<file path="config.mk">
export PLATFORM = asap7
export DESIGN_NAME = clock_div_bank
export DESIGN_NICKNAME = d
export VERILOG_FILES = /design/src/rtl/clock_div_bank_pkg.sv /design/src/rtl/clock_div_channel.sv /design/src/rtl/clock_div_bank.sv
export SDC_FILE = /design/constraint.sdc
export NUM_CORES = 1
export LEC_CHECK = 0
export ABC_AREA = 0
export BUFFER_PORTS_ARGS = -buffer_cell BUFx2_ASAP7_75t_R
export CORE_MARGIN = 3
export CORE_UTILIZATION = 45
export CORNER = WC
export DETAILED_ROUTE_END_ITERATION = 12
export PLACE_DENSITY_LB_ADDON = 0.05
export SETUP_SLACK_MARGIN = 40.0
export SYNTH_ARGS = -nofsm -noshare
export SYNTH_HDL_FRONTEND = slang
export SYNTH_HIERARCHICAL = 1
export SYNTH_MINIMUM_KEEP_SIZE = 0
export SYNTH_SLANG_ARGS = --single-unit
</file>
<file path="constraint.sdc">
# times in ps, capacitances in fF
create_clock -name clock -period 1369 [get_ports clock]
set_input_delay 410.7 -clock clock [delete_from_list [all_inputs] [get_ports clock]]
set_output_delay 410.7 -clock clock [all_outputs]
set_load 1 [all_outputs]
</file>
<file path="src/rtl/clock_div_bank_pkg.sv">
// Shared defaults and helpers for the clock divider bank.
package clock_div_bank_pkg;

  // Width of one half-period count.
  localparam int CNT_W_DEFAULT = 8;

  // Half-period loaded at reset; 2 gives the legacy divide-by-4 clock.
  localparam int RESET_DIV_DEFAULT = 2;

  // Channel-select width, never narrower than one bit.
  function automatic int ch_idx_w(input int num_ch);
    return (num_ch > 1) ? $clog2(num_ch) : 1;
  endfunction

endpackage

</file>
<file path="src/rtl/clock_div_channel.sv">
// One divider channel: half-period counter, output toggle, staged ratio update.
module clock_div_channel
  import clock_div_bank_pkg::*;
#(
  parameter int CNT_W     = CNT_W_DEFAULT,
  parameter int RESET_DIV = RESET_DIV_DEFAULT
) (
  input  logic             clock,
  input  logic             reset,
  input  logic             cfg_we,
  input  logic [CNT_W-1:0] cfg_div,
  input  logic             sync,
  output logic             div_clk,
  output logic             rise_en,
  output logic             pending
);

  logic [CNT_W-1:0] cnt_q, cnt_d;
  logic [CNT_W-1:0] div_q, div_d;
  logic [CNT_W-1:0] pend_val_q, pend_val_d;
  logic             pend_q, pend_d;
  logic             out_q, out_d;
  logic             rise_q, rise_d;
  logic             at_end;

  assign at_end = (cnt_q == (div_q - CNT_W'(1)));

  // Next-state: a new ratio only lands at a high-to-low toggle, on sync, or straight away when stopped.
  always_comb begin
    cnt_d      = cnt_q;
    div_d      = div_q;
    pend_val_d = pend_val_q;
    pend_d     = pend_q;
    out_d      = out_q;
    rise_d     = 1'b0;

    if (cfg_we) begin
      pend_val_d = cfg_div;
      pend_d     = 1'b1;
    end

    if (sync) begin
      cnt_d  = '0;
      out_d  = 1'b0;
      pend_d = 1'b0;
      if (cfg_we) begin
        div_d = cfg_div;
      end else if (pend_q) begin
        div_d = pend_val_q;
      end
    end else if (div_q == '0) begin
      cnt_d = '0;
      out_d = 1'b0;
      if (pend_q) begin
        div_d  = pend_val_q;
        pend_d = cfg_we;
      end
    end else if (at_end) begin
      cnt_d = '0;
      out_d = ~out_q;
      if (!out_q) begin
        rise_d = 1'b1;
      end else begin
        pend_d = 1'b0;
        if (cfg_we) begin
          div_d = cfg_div;
        end else if (pend_q) begin
          div_d = pend_val_q;
        end
      end
    end else begin
      cnt_d = cnt_q + CNT_W'(1);
    end
  end

  // Channel state register; reset drops the output immediately.
  always_ff @(posedge clock or posedge reset) begin
    if (reset) begin
      cnt_q      <= '0;
      div_q      <= CNT_W'(RESET_DIV);
      pend_val_q <= '0;
      pend_q     <= 1'b0;
      out_q      <= 1'b0;
      rise_q     <= 1'b0;
    end else begin
      cnt_q      <= cnt_d;
      div_q      <= div_d;
      pend_val_q <= pend_val_d;
      pend_q     <= pend_d;
      out_q      <= out_d;
      rise_q     <= rise_d;
    end
  end

  assign div_clk = out_q;
  assign rise_en = rise_q;
  assign pending = pend_q;

endmodule

</file>
<file path="src/rtl/clock_div_bank.sv">
// Bank of independent clock dividers with run-time ratio writes and a common sync.
module clock_div_bank
  import clock_div_bank_pkg::*;
#(
  parameter int NUM_CH    = 4,
  parameter int CNT_W     = CNT_W_DEFAULT,
  parameter int RESET_DIV = RESET_DIV_DEFAULT
) (
  input  logic                          clock,
  input  logic                          reset,
  input  logic                          cfg_we,
  input  logic [ch_idx_w(NUM_CH)-1:0]   cfg_ch,
  input  logic [CNT_W-1:0]              cfg_div,
  input  logic                          sync,
  output logic [NUM_CH-1:0]             div_clk,
  output logic [NUM_CH-1:0]             rise_en,
  output logic [NUM_CH-1:0]             pending
);

  logic [NUM_CH-1:0] ch_we;

  // Channel select decode; an index beyond the last channel selects nothing.
  always_comb begin
    ch_we = '0;
    for (int i = 0; i < NUM_CH; i++) begin
      if (cfg_we && (int'(cfg_ch) == i)) begin
        ch_we[i] = 1'b1;
      end
    end
  end

  for (genvar g = 0; g < NUM_CH; g++) begin : g_ch
    clock_div_channel #(
      .CNT_W     (CNT_W),
      .RESET_DIV (RESET_DIV)
    ) u_ch (
      .clock   (clock),
      .reset   (reset),
      .cfg_we  (ch_we[g]),
      .cfg_div (cfg_div),
      .sync    (sync),
      .div_clk (div_clk[g]),
      .rise_en (rise_en[g]),
      .pending (pending[g])
    );
  end

endmodule

</file>
<file path="asap7_excerpts/config.mk">
# From asap7/config.mk (excerpt)
# A value set with ?= is a default, which the design's own settings replace.
export DONT_USE_CELLS          = *x1p*_ASAP7* *xp*_ASAP7*
export DONT_USE_CELLS          += SDF* ICG*
export IO_PLACER_H             ?= M4
export IO_PLACER_V             ?= M5
export MIN_ROUTING_LAYER       ?= M2
export MIN_CLK_ROUTING_LAYER   ?= M4
export MAX_ROUTING_LAYER       ?= M7
</file>
<file path="asap7_excerpts/tech.lef">
# From asap7/lef/asap7_tech_1x_201209.lef (excerpt)
LAYER M2
  TYPE ROUTING ;
  DIRECTION HORIZONTAL ;
  WIDTH 0.018 ;
  PITCH 0.045 0.036 ;
END M2
LAYER M3
  TYPE ROUTING ;
  DIRECTION VERTICAL ;
  PITCH 0.036 ;
  WIDTH 0.018 ;
END M3
LAYER M4
  TYPE ROUTING ;
  DIRECTION HORIZONTAL ;
  PITCH 0.048 ;
  WIDTH 0.024 ;
END M4
LAYER M5
  TYPE ROUTING ;
  DIRECTION VERTICAL ;
  PITCH 0.048 ;
  WIDTH 0.024 ;
END M5
LAYER M6
  TYPE ROUTING ;
  DIRECTION HORIZONTAL ;
  PITCH 0.064 ;
  WIDTH 0.032 ;
END M6
LAYER M7
  TYPE ROUTING ;
  DIRECTION VERTICAL ;
  PITCH 0.064 ;
  WIDTH 0.032 ;
  TYPE ROUTING ;
  DIRECTION VERTICAL ;
END M7
# From asap7/lef/asap7sc7p5t_28_R_1x_220121a.lef (excerpt)
SITE asap7sc7p5t
  CLASS CORE ;
  SIZE 0.054 BY 0.270 ;
END asap7sc7p5t
</file>
<file path="asap7_excerpts/setRC.tcl">
# From asap7/setRC.tcl (excerpt)
# Resistance in kohm and capacitance in fF, per um of wire. Final timing uses extracted values instead.
set_layer_rc -layer M2 -resistance 4.62311E-02 -capacitance 1.84542E-01
set_layer_rc -layer M3 -resistance 3.63251E-02 -capacitance 1.53955E-01
set_layer_rc -layer M4 -resistance 2.03083E-02 -capacitance 1.89434E-01
set_layer_rc -layer M5 -resistance 1.93005E-02 -capacitance 1.71593E-01
set_layer_rc -layer M6 -resistance 1.18619E-02 -capacitance 1.76146E-01
set_layer_rc -layer M7 -resistance 1.25311E-02 -capacitance 1.47030E-01
set_wire_rc -signal -resistance 3.23151E-02 -capacitance 1.73323E-01
set_wire_rc -clock -resistance 5.13971E-02 -capacitance 1.44549E-01
</file>
<file path="asap7_excerpts/cells.lib">
/* Excerpt of the cell library that the flow read, with its values unchanged. Cells: for some kinds
   of gate, the type with the most total area after synthesis of run 1. Some cells of the worst
   setup path after layout of run 1 are included. Some of that path's arcs have their delay table,
   in full. Where several tables fit an arc's edges, the slowest sets its delay; tables that set no
   delay on this path are left out. The other tables are samples, cut to their first index points.
   Units and nominal conditions, the same in each file, are given once. Everything else is left out.
   */
/* asap7/lib/NLDM/asap7sc7p5t_AO_RVT_SS_nldm_211120.lib.gz */
library (asap7sc7p5t_AO_RVT_SS_nldm_211120) {
  delay_model : table_lookup;
  capacitive_load_unit (1,ff);
  leakage_power_unit : "1pW";
  time_unit : "1ps";
  voltage_unit : "1V";
  nom_temperature : 100;
  nom_voltage : 0.63;
  operating_conditions (PVT_0P63V_100C) {
    process : 1;
    temperature : 100;
    voltage : 0.63;
  }
  lu_table_template (delay_template_7x7_x1) {
    variable_1 : input_net_transition;
    variable_2 : total_output_net_capacitance;
  }
  cell (AO31x2_ASAP7_75t_R) {
    area : 0.23328;
    pin (Y) {
      direction : output;
      function : "(A1 * A2 * A3) + (B)";
      max_capacitance : 92.16;
      timing () {
        related_pin : "B";
        timing_sense : positive_unate;
        timing_type : combinational;
        when : "(A1 * A2 * !A3)";
        cell_rise (delay_template_7x7_x1) {
          index_1 ("5, 10, 20, 40, 80, 160, 320");
          index_2 ("1.44, 2.88, 5.76, 11.52, 23.04, 46.08, 92.16");
          values ( \
            "32.569, 38.8215, 49.2631, 68.3032, 105.435, 179.319, 326.829", \
            "34.1176, 40.3156, 50.7801, 69.9132, 106.899, 180.758, 328.294", \
            "37.6238, 43.8042, 54.2497, 73.4291, 110.485, 184.381, 331.945", \
            "44.8212, 51.1757, 61.6108, 80.6663, 117.801, 191.673, 339.224", \
            "57.4569, 63.8249, 74.4954, 93.6704, 130.834, 204.677, 352.239", \
            "76.1887, 83.1524, 94.2046, 113.715, 151.101, 224.921, 372.472", \
            "104.089, 111.996, 124.052, 144.138, 181.321, 255.897, 403.229" \
          );
        }
      }
    }
    pin (A1) {
      direction : input;
      capacitance : 1.02485;
    }
    pin (A2) {
      direction : input;
      capacitance : 0.952211;
    }
    pin (A3) {
      direction : input;
      capacitance : 0.942882;
    }
    pin (B) {
      direction : input;
      capacitance : 0.85922;
    }
  }
}
/* asap7/lib/NLDM/asap7sc7p5t_INVBUF_RVT_SS_nldm_220122.lib.gz */
library (asap7sc7p5t_INVBUF_RVT_SS_nldm_211120) {
  lu_table_template (delay_template_7x7_x1) {
    variable_1 : input_net_transition;
    variable_2 : total_output_net_capacitance;
  }
  cell (INVx1_ASAP7_75t_R) {
    area : 0.04374;
    pin (Y) {
      direction : output;
      function : "!A";
      max_capacitance : 46.08;
      timing () {
        related_pin : "A";
        timing_sense : negative_unate;
        timing_type : combinational;
        cell_rise (delay_template_7x7_x1) {
          index_1 ("5, 10, 20, 40, 80, 160, 320");
          index_2 ("0.72, 1.44, 2.88, 5.76, 11.52, 23.04, 46.08");
          values ( \
            "9.93603, 14.6233, 23.8787, 42.3144, 79.1168, 152.711, 299.817", \
            "11.7055, 16.4251, 25.6911, 44.1006, 80.8881, 154.471, 301.598", \
            "15.21, 20.0288, 29.3156, 47.7034, 84.4857, 158.116, 305.027", \
            "20.1677, 26.8262, 36.9058, 55.3468, 92.0173, 165.379, 312.396", \
            "26.7299, 36.0015, 49.924, 70.5385, 107.323, 180.453, 327.172", \
            "35.0102, 47.861, 67.3146, 96.2208, 137.845, 211.234, 357.597", \
            "45.5214, 63.2034, 89.6068, 130.32, 188.379, 272.288, 419.513" \
          );
        }
      }
    }
    pin (A) {
      direction : input;
      capacitance : 0.578766;
    }
  }
}
/* asap7/lib/NLDM/asap7sc7p5t_OA_RVT_SS_nldm_211120.lib.gz */
library (asap7sc7p5t_OA_RVT_SS_nldm_211120) {
  lu_table_template (delay_template_7x7_x1) {
    variable_1 : input_net_transition;
    variable_2 : total_output_net_capacitance;
  }
  power_lut_template (power_template_7x7_x1) {
    variable_1 : input_transition_time;
    variable_2 : total_output_net_capacitance;
  }
  cell (OA211x2_ASAP7_75t_R) {
    area : 0.11664;
    pin (Y) {
      direction : output;
      function : "(A1 * B * C) + (A2 * B * C)";
      max_capacitance : 92.16;
      timing () {
        related_pin : "A2";
        timing_sense : positive_unate;
        timing_type : combinational;
        cell_rise (delay_template_7x7_x1) {
          index_1 ("5, 10, 20, 40, 80, 160, 320");
          index_2 ("1.44, 2.88, 5.76, 11.52, 23.04, 46.08, 92.16");
          values ( \
            "37.2844, 43.7591, 54.6589, 74.1348, 111.435, 185.298, 332.682", \
            "38.6386, 45.1171, 56.013, 75.4973, 112.799, 186.667, 334.032", \
            "41.541, 48.0157, 58.9054, 78.4, 115.705, 189.584, 336.954", \
            "47.8231, 54.2805, 65.1626, 84.6515, 121.968, 195.848, 343.224", \
            "58.3375, 64.9339, 75.8598, 95.3524, 132.721, 206.547, 353.871", \
            "72.3161, 79.0523, 90.2397, 109.89, 147.56, 221.516, 368.843", \
            "91.0032, 98.3797, 109.835, 129.669, 167.146, 241.379, 388.786" \
          );
        }
      }
    }
    pin (A1) {
      direction : input;
      capacitance : 0.452518;
    }
    pin (A2) {
      direction : input;
      capacitance : 0.481403;
    }
    pin (B) {
      direction : input;
      capacitance : 0.364942;
    }
    pin (C) {
      direction : input;
      capacitance : 0.375156;
    }
  }
  cell (OA21x2_ASAP7_75t_R) {
    area : 0.10206;
    leakage_power () {
      value : 2495.68;
    }
    pin (Y) {
      direction : output;
      function : "(A1 * B) + (A2 * B)";
      max_capacitance : 92.16;
      internal_power () {
        related_pin : "B";
        when : "(!A1 * A2)";
        rise_power (power_template_7x7_x1) {
          index_1 ("5, 10, 20");
          index_2 ("1.44, 2.88, 5.76");
          values ( \
            "0.137654, 0.143701, 0.149335", \
            "0.135728, 0.141562, 0.147293", \
            "0.132475, 0.137758, 0.143481" \
          );
        }
      }
    }
    pin (A1) {
      direction : input;
      capacitance : 0.513005;
    }
    pin (A2) {
      direction : input;
      capacitance : 0.542924;
    }
    pin (B) {
      direction : input;
      capacitance : 0.531608;
    }
  }
}
/* asap7/lib/NLDM/asap7sc7p5t_SEQ_RVT_SS_nldm_220123.lib */
library (asap7sc7p5t_SEQ_RVT_SS_nldm_220123) {
  power_lut_template (passive_power_template_7x1) {
    variable_1 : input_transition_time;
  }
  cell (DFFASRHQNx1_ASAP7_75t_R) {
    area : 0.37908;
    leakage_power () {
      value : 4004.39;
    }
    pin (QN) {
      direction : output;
      function : "IQN";
      max_capacitance : 46.08;
    }
    pin (CLK) {
      direction : input;
      capacitance : 0.433982;
      internal_power () {
        when : "(!D * !RESETN * !SETN * !QN)";
        rise_power (passive_power_template_7x1) {
          index_1 ("5, 10, 20");
          values ( \
            "0.212268, 0.210696, 0.208206" \
          );
        }
      }
    }
    pin (D) {
      direction : input;
      capacitance : 0.527811;
    }
    pin (RESETN) {
      direction : input;
      capacitance : 0.704025;
    }
    pin (SETN) {
      direction : input;
      capacitance : 1.02641;
    }
    ff (IQN,IQNN) {
      clear : "!SETN";
      clocked_on : "CLK";
      next_state : "!D";
      preset : "!RESETN";
    }
  }
}
/* asap7/lib/NLDM/asap7sc7p5t_SIMPLE_RVT_SS_nldm_211120.lib.gz */
library (asap7sc7p5t_SIMPLE_RVT_SS_nldm_211120) {
  cell (NAND2x1_ASAP7_75t_R) {
    area : 0.08748;
    leakage_power () {
      value : 1019.9;
    }
    pin (Y) {
      direction : output;
      function : "(!A) + (!B)";
      max_capacitance : 46.08;
    }
    pin (A) {
      direction : input;
      capacitance : 0.924899;
    }
    pin (B) {
      direction : input;
      capacitance : 0.924444;
    }
  }
}
</file>
# ---- After elaboration in Yosys (flattened, before gate mapping)
# Index checks and enable logic that the tools add are counted.
dict set report word_totals {
  in_bits 14
  regBits 108
  out_inout_bits 12
  word_cells 156
}
dict set report classes {
  n_reduce_logical 21
  n_eq_ne 7
  mux 92
  bitwise_logic 4
  add_sub_neg 8
}
# op n
set ops {}
lappend ops {{$mux W8} 36}
lappend ops {{$mux W1} 56}
lappend ops {{$add A8 B1 Y8 const B} 4}
lappend ops {{$eq A8 B8 Y1} 4}
lappend ops {{$logic_not A8 Y1} 4}
lappend ops {{$sub A8 B1 Y8 const B} 4}
lappend ops {{$reduce_bool A3 Y1} 8}
lappend ops {{$reduce_and A2 Y1} 4}
lappend ops {{$eq A2 B2 Y1 const B} 2}
lappend ops {{$logic_and A1 B1 Y1} 4}
lappend ops {{$not A1 Y1} 4}
lappend ops {{$eq A2 B1 Y1 const B} 1}
lappend ops {{$logic_not A2 Y1} 1}

# ---- Logic depth before layout (Yosys ltp)
# Gate-level depths: netlist of run 1.
dict set report depth {
  depth_word 8
  ltp_mapped 10
  depth_no_buf 7
}

# ---- By module
# The synthesis of run 1 kept the hierarchy.
# mod area_per_inst_um2 n_inst seq_area_each_um2 cells_per_inst
set modules_own_cells {}
lappend modules_own_cells {{clock_div_channel at g_ch[0].u_ch ...} 23.576 3 10.235 169}
lappend modules_own_cells {{clock_div_channel at g_ch[3].u_ch} 26.769 1 10.235 203}
lappend modules_own_cells {clock_div_bank 0.510 1 0.000 6}

# ---- Worst setup path before layout of run 1
# Ideal clock, no wire load.
dict set report synth_timing {
  kind {input port to flip-flop}
  start {input port cfg_ch[1]}
  end {register g_ch[3].u_ch.div_q[0]}
  setup_slack_ps 551.4
  required_ps 1335.7
  path_stages 9
  setup_ps 33.3
  path_buffers 3
  arrival_time_ps 784.4
  cell_sequence {AND3x1 INVx1 AO31x2 AO32x1 BUFx2 BUFx4f OR2x2 OA211x2 BUFx2}
}
dict set report synth_via {
  elab_chain_len 8
}
# element line
set synth_rtl {}
lappend synth_rtl {{start: declaration} clock_div_bank.sv:12} ;# input logic [ch_idx_w(NUM_CH)-1:0] cfg_ch,
lappend synth_rtl {{$eq A2 B1 Y1 (*)} clock_div_bank.sv:26} ;# if (cfg_we && (int'(cfg_ch) == i)) begin
lappend synth_rtl {{$logic_and A1 B1 Y1 (*)} clock_div_bank.sv:26}
lappend synth_rtl {{$mux W1 (*)} clock_div_bank.sv:26}
lappend synth_rtl {{$mux W8 (*)} {clock_div_channel.sv:46, clock_div_channel.sv:65}}
lappend synth_rtl {{$mux W8} clock_div_channel.sv:61} ;# if (!out_q) begin
lappend synth_rtl {{$mux W8} clock_div_channel.sv:58} ;# end else if (at_end) begin
lappend synth_rtl {{$mux W8} clock_div_channel.sv:51} ;# end else if (div_q == '0) begin
lappend synth_rtl {{$mux W8 (*)} clock_div_channel.sv:42} ;# if (sync) begin
lappend synth_rtl {{end signal: assignment} clock_div_channel.sv:80} ;# div_q <= CNT_W'(RESET_DIV);
lappend synth_rtl {{end signal: assignment} clock_div_channel.sv:87} ;# div_q <= div_d;
lappend synth_rtl {{end: declaration} clock_div_channel.sv:19} ;# logic [CNT_W-1:0] div_q, div_d;
# Every way passes the cells marked *; elsewhere a longest branch is shown, timed or not. The select of a mux whose other input is x is not followed.
# A chain may end at the register's enable or synchronous reset.

# ---- Worst setup path in the final report of run 1
dict set report layout_timing {
  start {input port cfg_ch[1]}
  end {register g_ch[3].u_ch.div_q[5]}
}
dict set report layout_via {
  elab_chain_len 8
}
# element line
set layout_rtl {}
lappend layout_rtl {{$eq A2 B1 Y1 (*)} clock_div_bank.sv:26}
lappend layout_rtl {{$logic_and A1 B1 Y1 (*)} clock_div_bank.sv:26}
lappend layout_rtl {{$mux W1 (*)} clock_div_bank.sv:26}
lappend layout_rtl {{net ch_we[3]} clock_div_bank.sv:20} ;# logic [NUM_CH-1:0] ch_we;
lappend layout_rtl {{$mux W8 (*)} {clock_div_channel.sv:46, clock_div_channel.sv:65}}
lappend layout_rtl {{$mux W8} clock_div_channel.sv:61}
lappend layout_rtl {{$mux W8} clock_div_channel.sv:58}
lappend layout_rtl {{$mux W8} clock_div_channel.sv:51}
lappend layout_rtl {{$mux W8 (*)} clock_div_channel.sv:42}
# The timed path passes the listed nets; every way through them passes the cells marked *. The select of a mux whose other input is x is not followed.

# ---- The excerpt's cells in the synthesized netlist of run 1
# cell_type n total_area_um2
set synth_cells_by_type {}
lappend synth_cells_by_type {DFFASRHQNx1 108 40.941}
lappend synth_cells_by_type {OA21x2 67 6.838}
lappend synth_cells_by_type {NAND2x1 75 6.561}
lappend synth_cells_by_type {INVx1 98 4.287}
lappend synth_cells_by_type {OA211x2 12 1.400}
lappend synth_cells_by_type {AO31x2 1 0.233}
lappend synth_cells_by_type {{other types (31)} 355 37.748}
lappend synth_cells_by_type {{all cells} 716 98.007}

# ---- Slew, load and delay along the final worst setup path of run 1
# Loads are pin plus wire capacitance. Wire resistance can move a delay away from a plain table lookup.
dict set report layout_path_start {
  kind {input port to flip-flop}
  port_arrival_ps 410.7
}
# cell_type arc edges input_wire_delay_ps input_slew_ps load_fF cell_delay_ps out_arrival_ps
set layout_arcs {}
lappend layout_arcs {BUFx2 {A to Y} {fall to fall} 0.1 0.2 2.49 29.4 440.2}
lappend layout_arcs {AND3x1 {C to Y} {fall to fall} 0.1 20.2 3.02 39.4 479.7}
lappend layout_arcs {INVx1 {A to Y} {fall to rise} 0.7 36.3 13.94 105.5 585.9}
lappend layout_arcs {AO31x2 {B to Y} {rise to rise} 0.8 211.5 5.09 101.1 687.8}
lappend layout_arcs {AO32x1 {B1 to Y} {rise to rise} 0.1 52.0 13.32 130.1 818.0}
lappend layout_arcs {OR2x2 {A to Y} {rise to rise} 3.3 205.9 0.66 69.6 890.8}
lappend layout_arcs {OA211x2 {A2 to Y} {rise to rise} 0.1 19.7 0.63 37.8 928.7}
dict set report layout_path_end {
  arrival_time_ps 928.8
  required_ps 1439.7
  setup_slack_ps 510.9
}

==> results of run 1 <==
cell usage after synthesis, types with 12 or more instances:
| master | count |
|---|---|
| OR4x2 | 16 |
| OR3x1 | 47 |
| AO21x1 | 29 |
| AND3x1 | 41 |
| BUFx2 | 23 |
| OR2x2 | 16 |
| INVx1 | 98 |
| OA21x2 | 67 |
| DFFASRHQNx1 | 108 |
| AND2x2 | 44 |
| OA211x2 | 12 |
| XOR2x2 | 27 |
| XNOR2x2 | 12 |
| NAND2x1 | 75 |
| OR4x1 | 12 |
sequential cells by signal, summed over array words and instances, names as in the netlist:
register,cells
g_ch.u_ch/div_q,32
g_ch.u_ch/pending,4
g_ch.u_ch/rise_en,4
g_ch.u_ch/pend_val_q,32
g_ch.u_ch/cnt_q,32
g_ch.u_ch/div_clk,4
kinds of logic after synthesis:
group           Yosys count
compound gates          130
fa+ha+maj                 1
other cells               4
xor+xnor                 42
simple gates            294
flops                   108
buf+inv                 137
worst max-delay path: cells and delay by family:
family | cells | cell delay, ps
simple gates | 2 | 109
buf+inv | 2 | 135
compound gates | 3 | 269
area by class of cell:
class,count,area share
timing repair buffer,29,0.0200
inverter,100,0.0416
clock buffer,9,0.00868
tap,106,0.0292
tie,108,0.0446
multi-input combinational,467,0.458
sequential,108,0.387
clock inverter,7,0.0107
through the flow:
stage / hold WS [ps] / instances / instance area [sq um] / worst slack [ps] / total power [W]
after floorplan: 95.8 / 820 / 103 / 551 / 0.000163
after global placement: 99.3 / 918 / 104 / 424 / 0.000166
after detailed placement: 99.8 / 918 / 104 / 410 / 0.000167
after CTS: 98.8 / 934 / 106 / 521 / 0.000206
after global routing: 102 / 934 / 106 / 502 / 0.000213
final: 98.1 / 934 / 106 / 511 / 0.000205
metal layers:
layer	global-route usage	wire length (um)	up-vias
M7	0	0	-
M6	0	0	0
M5	0.0110	24	0
M4	0.0149	147	21
M3	0.0976	861	222
M2	0.121	773	3616
M1	-	-	2474
final timing paths:
check	start	to	slack, ps	depth (start not counted)
max reg2reg	g_ch[1].u_ch/div_q[1]	g_ch[1].u_ch/div_q[7]	792	7
min	g_ch[0].u_ch/pend_val_q[3]	g_ch[0].u_ch/pend_val_q[3]	98	2
max in group asynchronous	reset	g_ch[1].u_ch/div_q[1]	887	3
min reg2reg	g_ch[0].u_ch/pend_val_q[3]	g_ch[0].u_ch/pend_val_q[3]	98	2
max	cfg_ch[1]	g_ch[3].u_ch/div_q[5]	511	7
min in group asynchronous	reset	g_ch[2].u_ch/cnt_q[1]	379	3
power by group through the flow:
stage / registers, W / logic (W) / clock network, W
2_1_floorplan: 0.0000850 / 0.0000781 / 0
3_3_place_gp: 0.0000894 / 0.0000766 / 0
3_5_place_dp: 0.0000897 / 0.0000776 / 0
4_1_cts: 0.0000878 / 0.0000779 / 0.0000403
5_1_grt: 0.0000889 / 0.0000822 / 0.0000423
6_report: 0.0000877 / 0.0000780 / 0.0000393
==> results.sh, run 1 <==
export IMPL_synth_comb_area_leader="simple AND/OR/NAND/NOR gates"
export IMPL_multi_input_area_sq_um=48.5
export IMPL_powerDensity_nw_per_um2=1940
export IMPL_rows=53
export IMPL_cp_cell_sequence="BUFx2 -> AND3x1 -> INVx1 -> AO31x2 -> AO32x1 -> OR2x2 -> OA211x2"
export IMPL_cts_path_max_buffers=2
export IMPL_fmax_mhz=1170
export IMPL_grt_total_usage=0.0503
export IMPL_max_stage_delay_ps=130
export IMPL_totalWireLength_um=1810
export IMPL_sw_frac_of_total=0.385
export IMPL_place_gp_congestion=0.535
export IMPL_ys_seq_elements=108
export IMPL_coreArea_sq_um=210
export IMPL_worstPathMaxFanout=17
export IMPL_worstPathArrival_ps=929
export IMPL_p_sw_w=0.0000790
export IMPL_crit_slowest_cell="AO32x1"
export IMPL_ys_seq_area_frac=0.418
export IMPL_seqPwrFrac=0.428
export IMPL_synth_largest_area_cell="DFFASRHQNx1"
export IMPL_async_flop_share=1.00
export IMPL_start_util=0.466
export IMPL_leakage_nw=988
export IMPL_relSlewSlack=0.339
export IMPL_min_period_ps=858
export IMPL_grt_pass1_vias=5980
export IMPL_ir_worst_vdd_mv=0.680
export IMPL_cts_resized=0
export IMPL_max_cap_violations=0
export IMPL_cp_required_ps=1440
export IMPL_maxSlewViolCount=0
export IMPL_vias=6333
export IMPL_final_cell_mix="108 x DFFASRHQNx1, 108 x TIEHIx1, 98 x INVx1"
export IMPL_crit_path_start_kind="primary input"
export IMPL_ff_latch_area_sq_um=40.9
export IMPL_cts_sinks=108
export IMPL_worst_pin_slew_ps=211
export IMPL_antenna_cells=0
export IMPL_fin_setup_tns_ps=0
export IMPL_internal_power_w=0.000125
export IMPL_status="finished clean"
export IMPL_grt_max_degree=28
export IMPL_cts_tree="built"
export IMPL_drive_above_1_share=0.309
export IMPL_dr_pass1_iters=4
export IMPL_die_w_um=20.8
export IMPL_yosysWarnings=36
export IMPL_synth_xor_area_frac=0.0692
export IMPL_dp_final_hpwl_um=1320
export IMPL_drt_iter0_drc=155
export IMPL_synth_area_leaders="DFFASRHQNx1 42%, OA21x2 7.0%, NAND2x1 6.7%"
export IMPL_overflow=0
export IMPL_crit_path_end_kind="flop"
export IMPL_grt_pass1_wl_um=2920
export IMPL_syn_area_per_cell_sq_um=0.137
export IMPL_synth_cell_types=37
export IMPL_clock_skew_ps=8.55
export IMPL_post_synth_fa_ha_maj_area_fraction=0.00134
export IMPL_die_y_um=20.8
export IMPL_path_clk_slew_ps=50
export IMPL_port_buffers=25
export IMPL_finalSetupViolCount=0
export IMPL_syn_inst=716
export IMPL_synth_compound_area_frac=0.140
export IMPL_synthSimpleGateAreaFrac=0.285
export IMPL_syn_area_sq_um=98.0
export IMPL_post_route_util=0.504
export IMPL_clock_power_share=0.192
export IMPL_finalCritPeriodShare=0.627
export IMPL_drtAntennaViolNets=0
export IMPL_cts_buffers=9
export IMPL_synth_main_ff_cell="DFFASRHQNx1"
export IMPL_hold_buffers=0
export IMPL_path_class="in2reg"
export IMPL_ioPinCount=26
export IMPL_wire_per_inst_um=1.93
export IMPL_grt_setup_unrepaired="false"
export IMPL_power_frac_comb=0.381
export IMPL_clockRootBuffer="BUFx4"
export IMPL_finalHoldViolations=0
export IMPL_fillCellCount=1117
export IMPL_min_delay_path_class="reg2reg"
export IMPL_drc=0
export IMPL_h_tree_depth=3
export IMPL_syn2layout_area_growth_pct=7.99
export IMPL_yosysTopAreaCellShare=0.418
export IMPL_cts_setup_buffers=0
export IMPL_insertion_delay_ps=102
export IMPL_nNetsFinal=837
export IMPL_viasPerCell=6.78
export IMPL_dieArea_sq_um=431
(Power assumes the default switching activity.)
==> run 2, diff against run 1 <==
--- a/config.mk
+++ b/config.mk
@@ -5,7 +5,7 @@
 export SDC_FILE = /design/constraint.sdc
 export NUM_CORES = 1
 export LEC_CHECK = 0
-export ABC_AREA = 0
+export ABC_AREA = 1
 export BUFFER_PORTS_ARGS = -buffer_cell BUFx2_ASAP7_75t_R
 export CORE_MARGIN = 3
 export CORE_UTILIZATION = 45
==> constraint.sdc (replaced) <==
# times in ps, capacitances in fF
create_clock -name clock -period 735 [get_ports clock]
set_input_delay 220.5 -clock clock [delete_from_list [all_inputs] [get_ports clock]]
set_output_delay 220.5 -clock clock [all_outputs]
set_load 1 [all_outputs]
==> results.sh, run 2 <==
export IMPL_status="finished clean"
export IMPL_clockRootBuffer="BUFx4"
export IMPL_grt_total_usage=0.0502
export IMPL_grtUsagem2=0.119
export IMPL_cts_buffers=9
export IMPL_fin_setup_tns_ps=0
export IMPL_yosysMostFrequentCell="NAND2x1"
export IMPL_post_place_ws_ps=120
export IMPL_cp_required_ps=830
export IMPL_setup_ws_ps=126
export IMPL_drive_above_1_share=0.182
export IMPL_coreArea_sq_um=269
export IMPL_place_gp_congestion=0.525
export IMPL_busiest_layer="M2"
export IMPL_worstPathArrival_ps=704
export IMPL_syn_inst=946
export IMPL_syn_area_sq_um=125
export IMPL_dieArea_sq_um=512
export IMPL_totalWireLength_um=2080
export IMPL_reg_top3="g_ch.u_ch/cnt_q: 32 flops, g_ch.u_ch/div_q: 32 flops, g_ch.u_ch/pend_val_q: 32 flops"
export IMPL_drc=0
export IMPL_layout_commonest_cell="NAND2x1"
export IMPL_port_buffers=25
export IMPL_ioPinCount=26
export IMPL_fin_area_sq_um=132
export IMPL_post_route_util=0.490
export IMPL_synth_cell_types=34
export IMPL_placed_area_sq_um=130
export IMPL_path_class="reg2reg"
export IMPL_path_clk_slew_ps=56
export IMPL_syn_area_per_cell_sq_um=0.132
export IMPL_min_period_ps=609
export IMPL_drtAntennaViolNets=0
export IMPL_maxSlewViolCount=0
export IMPL_min_delay_path_class="reg2reg"
export IMPL_antenna_cells=0
export IMPL_cts_resized=0
export IMPL_cts_sinks=108
export IMPL_grtUsagem3=0.101
export IMPL_synth_largest_area_cell="DFFASRHQNx1"
export IMPL_fmax_mhz=1640
export IMPL_h_tree_depth=3
export IMPL_ir_worst_vdd_mv=2.21
export IMPL_max_cap_violations=0
export IMPL_rows=60
export IMPL_finalSetupViolCount=0
export IMPL_synth_main_ff_cell="DFFASRHQNx1"
export IMPL_leakage_nw=1280
export IMPL_powerDensity_nw_per_um2=4440
export IMPL_fillCellCount=1495
export IMPL_grt_pass1_wl_um=3400
export IMPL_cts_setup_buffers=0
export IMPL_cts_tree="built"
export IMPL_worst_pin_slew_ps=229
export IMPL_yosysTopAreaCellShare=0.329
export IMPL_drt_iter0_drc=119
export IMPL_use_m4=0.0142
export IMPL_die_w_um=22.6
export IMPL_grt_pass1_vias=6957
export IMPL_viasPerCell=6.32
export IMPL_synth_top_cells_by_count="162 x NAND2x1, 148 x INVx1, 108 x DFFASRHQNx1, 100 x OAI21x1, 83 x NOR2x1"
export IMPL_insertion_delay_ps=105
export IMPL_nNetsFinal=1072
export IMPL_grt_max_degree=28
export IMPL_worstPathMaxFanout=10
export IMPL_dr_pass1_iters=4
export IMPL_yosysWarnings=36
export IMPL_grt_setup_unrepaired="false"
export IMPL_clock_skew_ps=12.2
export IMPL_ys_seq_area_frac=0.329
export IMPL_vias=7475
export IMPL_finalHoldViolations=0
export IMPL_crit_path_start_kind="flop"
export IMPL_final_cell_mix="162 x NAND2x1, 144 x INVx1, 108 x DFFASRHQNx1, 108 x TIEHIx1, 100 x OAI21x1"
export IMPL_syn2layout_area_growth_pct=5.59
export IMPL_finalCritPeriodShare=0.829
export IMPL_cts_path_max_buffers=2
export IMPL_start_util=0.464
export IMPL_hold_slack_ps=96.4
export IMPL_wire_per_inst_um=1.76
export IMPL_ys_seq_elements=108
export IMPL_relSlewSlack=0.283
export IMPL_async_flop_share=1.00
export IMPL_dp_final_hpwl_um=1610
export IMPL_crit_path_end_kind="flop"
export IMPL_synth_area_leaders="DFFASRHQNx1 33%, NAND2x1 11%, OAI21x1 9.4%"
export IMPL_die_y_um=22.6
export IMPL_overflow=0
export IMPL_hold_buffers=0
[run 2: cells by family after synthesis]
kind of cell / synth area share
other: 0.00140
xor gates and xnor gates: 0.0399
buffers and inverters: 0.0987
DFF: 0.329
and+or+nand+nor: 0.364
AOI/OAI and AO/OA: 0.167
[run 2: path summary, 6_finish.rpt]
kind	from	to	slack (ps)	cells past startpoint
max in group asynchronous	reset	g_ch[3].u_ch/div_q[1]	460	2
min	g_ch[1].u_ch/div_clk	g_ch[1].u_ch/div_clk	96	1
min reg2reg	g_ch[1].u_ch/div_clk	g_ch[1].u_ch/div_clk	96	1
max	g_ch[1].u_ch/div_q[1]	g_ch[1].u_ch/div_q[5]	126	10
min in group asynchronous	reset	g_ch[2].u_ch/div_clk	172	2
max reg2reg	g_ch[1].u_ch/div_q[1]	g_ch[1].u_ch/div_q[5]	126	10
[run 2: final cells by class]
class | instances | area [sq um] | area share
tie | 108 | 4.72 | 0.0359
inverter | 154 | 7.28 | 0.0553
timing repair buffer | 32 | 2.35 | 0.0178
clock inverter | 6 | 0.598 | 0.00454
tap | 120 | 3.50 | 0.0266
multi-input combinational | 645 | 71.2 | 0.541
sequential | 108 | 40.9 | 0.311
clock buffer | 10 | 0.991 | 0.00754
[run 2: layer usage]
| layer | wire length (um) | part of all wire |
|---|---|---|
| M2 | 923 | 0.44 |
| M3 | 1030 | 0.50 |
| M4 | 102 | 0.049 |
| M5 | 24 | 0.012 |
| M6 | 0 | 0 |
| M7 | 0 | 0 |
[run 2: metrics by stage]
| step | instances | power (W) |
|---|---|---|
| 6_report | 1183 | 0.000583 |
| 5_1_grt | 1183 | 0.000613 |
| 4_1_cts | 1183 | 0.000590 |
| 3_5_place_dp | 1167 | 0.000517 |
| 3_3_place_gp | 1167 | 0.000517 |
| 2_1_floorplan | 1050 | 0.000504 |
[run 2: critical path, stage by stage, from the launching register on]
cell	delay, ps
DFFASRHQNx1	149
NAND2x2	59
NOR2x2	44
NAND2x2	32
NOR2x2	32
NAND2x2	52
AND2x4	58
OA21x2	88
INVx8	33
OAI21x1	27
NAND2x1	19
[run 2: report_power, final]
part / internal, W / switching (W)
clock network: 0.0000227 / 0.0000504
logic: 0.000128 / 0.000231
registers: 0.000122 / 0.0000279
total: 0.000273 / 0.000309
==> run 3, diff against run 2 <==
==> constraint.sdc (replaced) <==
# times in ps, capacitances in fF
create_clock -name clock -period 520 [get_ports clock]
set_input_delay 156 -clock clock [delete_from_list [all_inputs] [get_ports clock]]
set_output_delay 156 -clock clock [all_outputs]
set_load 1 [all_outputs]
==> results.sh, run 3 (synthesized netlist as in run 2, its figures left out) <==
export IMPL_status="finished clean"
export IMPL_rows=60
export IMPL_dr_pass1_iters=4
export IMPL_total_power_w=0.000947
export IMPL_finalCritPeriodShare=0.942
export IMPL_post_route_util=0.537
export IMPL_maxSlewViolCount=0
export IMPL_max_cap_violations=0
export IMPL_vias=7977
export IMPL_grt_setup_unrepaired="true"
export IMPL_place_gp_congestion=0.537
export IMPL_dp_final_hpwl_um=1700
export IMPL_worstPathMaxFanout=5
export IMPL_cts_path_max_buffers=2
export IMPL_final_instance_count_excl_fill=1291
export IMPL_reg_top3="g_ch.u_ch/cnt_q: 32 flops, g_ch.u_ch/div_q: 32 flops, g_ch.u_ch/pend_val_q: 32 flops"
export IMPL_ff_latch_area_sq_um=40.9
export IMPL_path_clk_slew_ps=54
export IMPL_layout_commonest_cell="NAND2x1"
export IMPL_clock_skew_ps=9.67
export IMPL_path_class="reg2reg"
export IMPL_nNetsFinal=1180
export IMPL_dieArea_sq_um=512
export IMPL_crit_path_start_kind="flop"
export IMPL_antenna_cells=0
export IMPL_fin_setup_tns_ps=0
export IMPL_final_cell_mix="161 x NAND2x1, 135 x INVx1, 108 x DFFASRHQNx1, 108 x TIEHIx1, 100 x OAI21x1"
export IMPL_viasPerCell=6.18
export IMPL_p_sw_w=0.000476
export IMPL_drc=0
export IMPL_coreArea_sq_um=269
export IMPL_h_tree_depth=3
export IMPL_overflow=0
export IMPL_relSlewSlack=0.551
export IMPL_wire_per_inst_um=1.72
export IMPL_grt_total_usage=0.0532
export IMPL_cpMostUsedCell="NOR2x2"
export IMPL_fmax_mhz=2040
export IMPL_cts_tree="built"
export IMPL_cts_sinks=108
export IMPL_worstPathArrival_ps=574
export IMPL_clockRootBuffer="BUFx4"
export IMPL_power_frac_comb=0.681
export IMPL_drive_above_1_share=0.284
export IMPL_port_buffers=25
export IMPL_worst_pin_slew_ps=144
export IMPL_cts_buffers=9
export IMPL_grt_pass1_vias=7432
export IMPL_powerDensity_nw_per_um2=6560
export IMPL_clock_power_share=0.109
export IMPL_drt_iter0_drc=85
export IMPL_fillCellCount=1536
export IMPL_totalWireLength_um=2220
export IMPL_max_stage_delay_ps=115
export IMPL_cp_cell_sequence="NAND2x2 -> NOR2x2 -> NAND2x2 -> NOR2x2 -> OAI21x1 -> NAND2x1 -> NAND2x1 -> OAI21x1 -> BUFx3 -> BUFx6f -> NOR2x2"
export IMPL_hold_buffers=0
export IMPL_seqPwrFrac=0.210
export IMPL_dp_cells=1226
export IMPL_cp_required_ps=604
export IMPL_crit_path_end_kind="flop"
export IMPL_sw_frac_of_total=0.502
export IMPL_internal_power_w=0.000470
export IMPL_multi_input_area_sq_um=73.5
export IMPL_ir_worst_vdd_mv=5.75
export IMPL_ioPinCount=26
export IMPL_die_w_um=22.6
export IMPL_crit_slowest_cell="DFFASRHQNx1"
export IMPL_leakage_nw=1540
export IMPL_grt_pass1_wl_um=3600
export IMPL_finalSetupViolCount=0
export IMPL_drtAntennaViolNets=0
export IMPL_insertion_delay_ps=103
export IMPL_die_y_um=22.6
export IMPL_grt_max_degree=28
export IMPL_min_delay_path_class="in2reg"
export IMPL_syn2layout_area_growth_pct=15.8
export IMPL_finalHoldViolations=0
export IMPL_start_util=0.464
export IMPL_min_period_ps=490
-- run 3: changes by cell type in the layout (fill, tap and decap cells not counted), moves of 2 or more --
| cell | before | now |
|---|---|---|
| INVx5 | 3 | 0 |
| BUFx6f | 0 | 19 |
| BUFx3 | 1 | 37 |
| INVx2 | 6 | 15 |
| NOR2x2 | 8 | 17 |
| INVx3 | 0 | 2 |
| INVx1 | 144 | 135 |
| BUFx2 | 32 | 81 |
| NAND3x2 | 7 | 20 |
| BUFx10 | 0 | 2 |
| NAND3x1 | 47 | 34 |
| NOR2x1 | 83 | 74 |
-- run 3: worst max-delay path: cells and delay by family, from the launching register on --
| kind | cells | cell delay (ps) |
|---|---|---|
| compound gates | 2 | 59 |
| buf+inv | 2 | 80 |
| flops | 1 | 115 |
| simple gates | 7 | 213 |
-- run 3: what timing repair did --
item / in CTS / in global routing
gates cloned: 2 / 2
setup buffers: 26 / 19
setup endpoints to repair: 57 / 64
resized for setup: 37 / 33
pin swaps: 26 / 56
-- run 3: layout make-up --
cell class	instances	share of cell area
tap	120	0.0243
sequential	108	0.284
timing repair buffer	140	0.0865
multi-input combinational	645	0.509
tie	108	0.0327
clock inverter	6	0.00546
inverter	154	0.0513
clock buffer	10	0.00687
-- run 3: per-stage QoR --
step | hold slack [ps] | setup WS, ps | area [sq um]
2_1_floorplan | 91.1 | 11.9 | 130
3_3_place_gp | 97.2 | 15.5 | 136
3_5_place_dp | 97.7 | 12.3 | 136
4_1_cts | 86.3 | 31.5 | 141
5_1_grt | 84.3 | 14.6 | 144
6_report | 91.3 | 29.9 | 144
-- run 3: final timing paths --
path	startpoint	endpoint	slack (ps)	cells after the start
setup / recovery	g_ch[0].u_ch/div_q[1]	g_ch[0].u_ch/cnt_q[0]	30	11
hold / removal	cfg_div[4]	g_ch[3].u_ch/pend_val_q[4]	91	2
setup reg to reg	g_ch[0].u_ch/div_q[1]	g_ch[0].u_ch/cnt_q[0]	30	11
hold reg to reg	g_ch[2].u_ch/div_clk	g_ch[2].u_ch/div_clk	96	1
max in group asynchronous	reset	g_ch[1].u_ch/cnt_q[7]	295	3
min in group asynchronous	reset	g_ch[1].u_ch/pending	95	2
-- run 3: power groups by stage --
stage	Clock (W)	Combinational (W)	Sequential, W
floorplan	0	0.000519	0.000202
global placement	0	0.000566	0.000204
detailed placement	0	0.000567	0.000204
CTS	0.000107	0.000615	0.000199
global route	0.000112	0.000680	0.000201
finish	0.000103	0.000645	0.000199
-- run 3: routing by layer --
metal | share of wire | wire, um | GRT usage
M2 | 0.43 | 963 | 0.130
M4 | 0.072 | 160 | 0.0168
M7 | 0 | 0 | 0
M6 | 0 | 0 | 0
M3 | 0.48 | 1070 | 0.103
M5 | 0.0090 | 20 | 0.00747
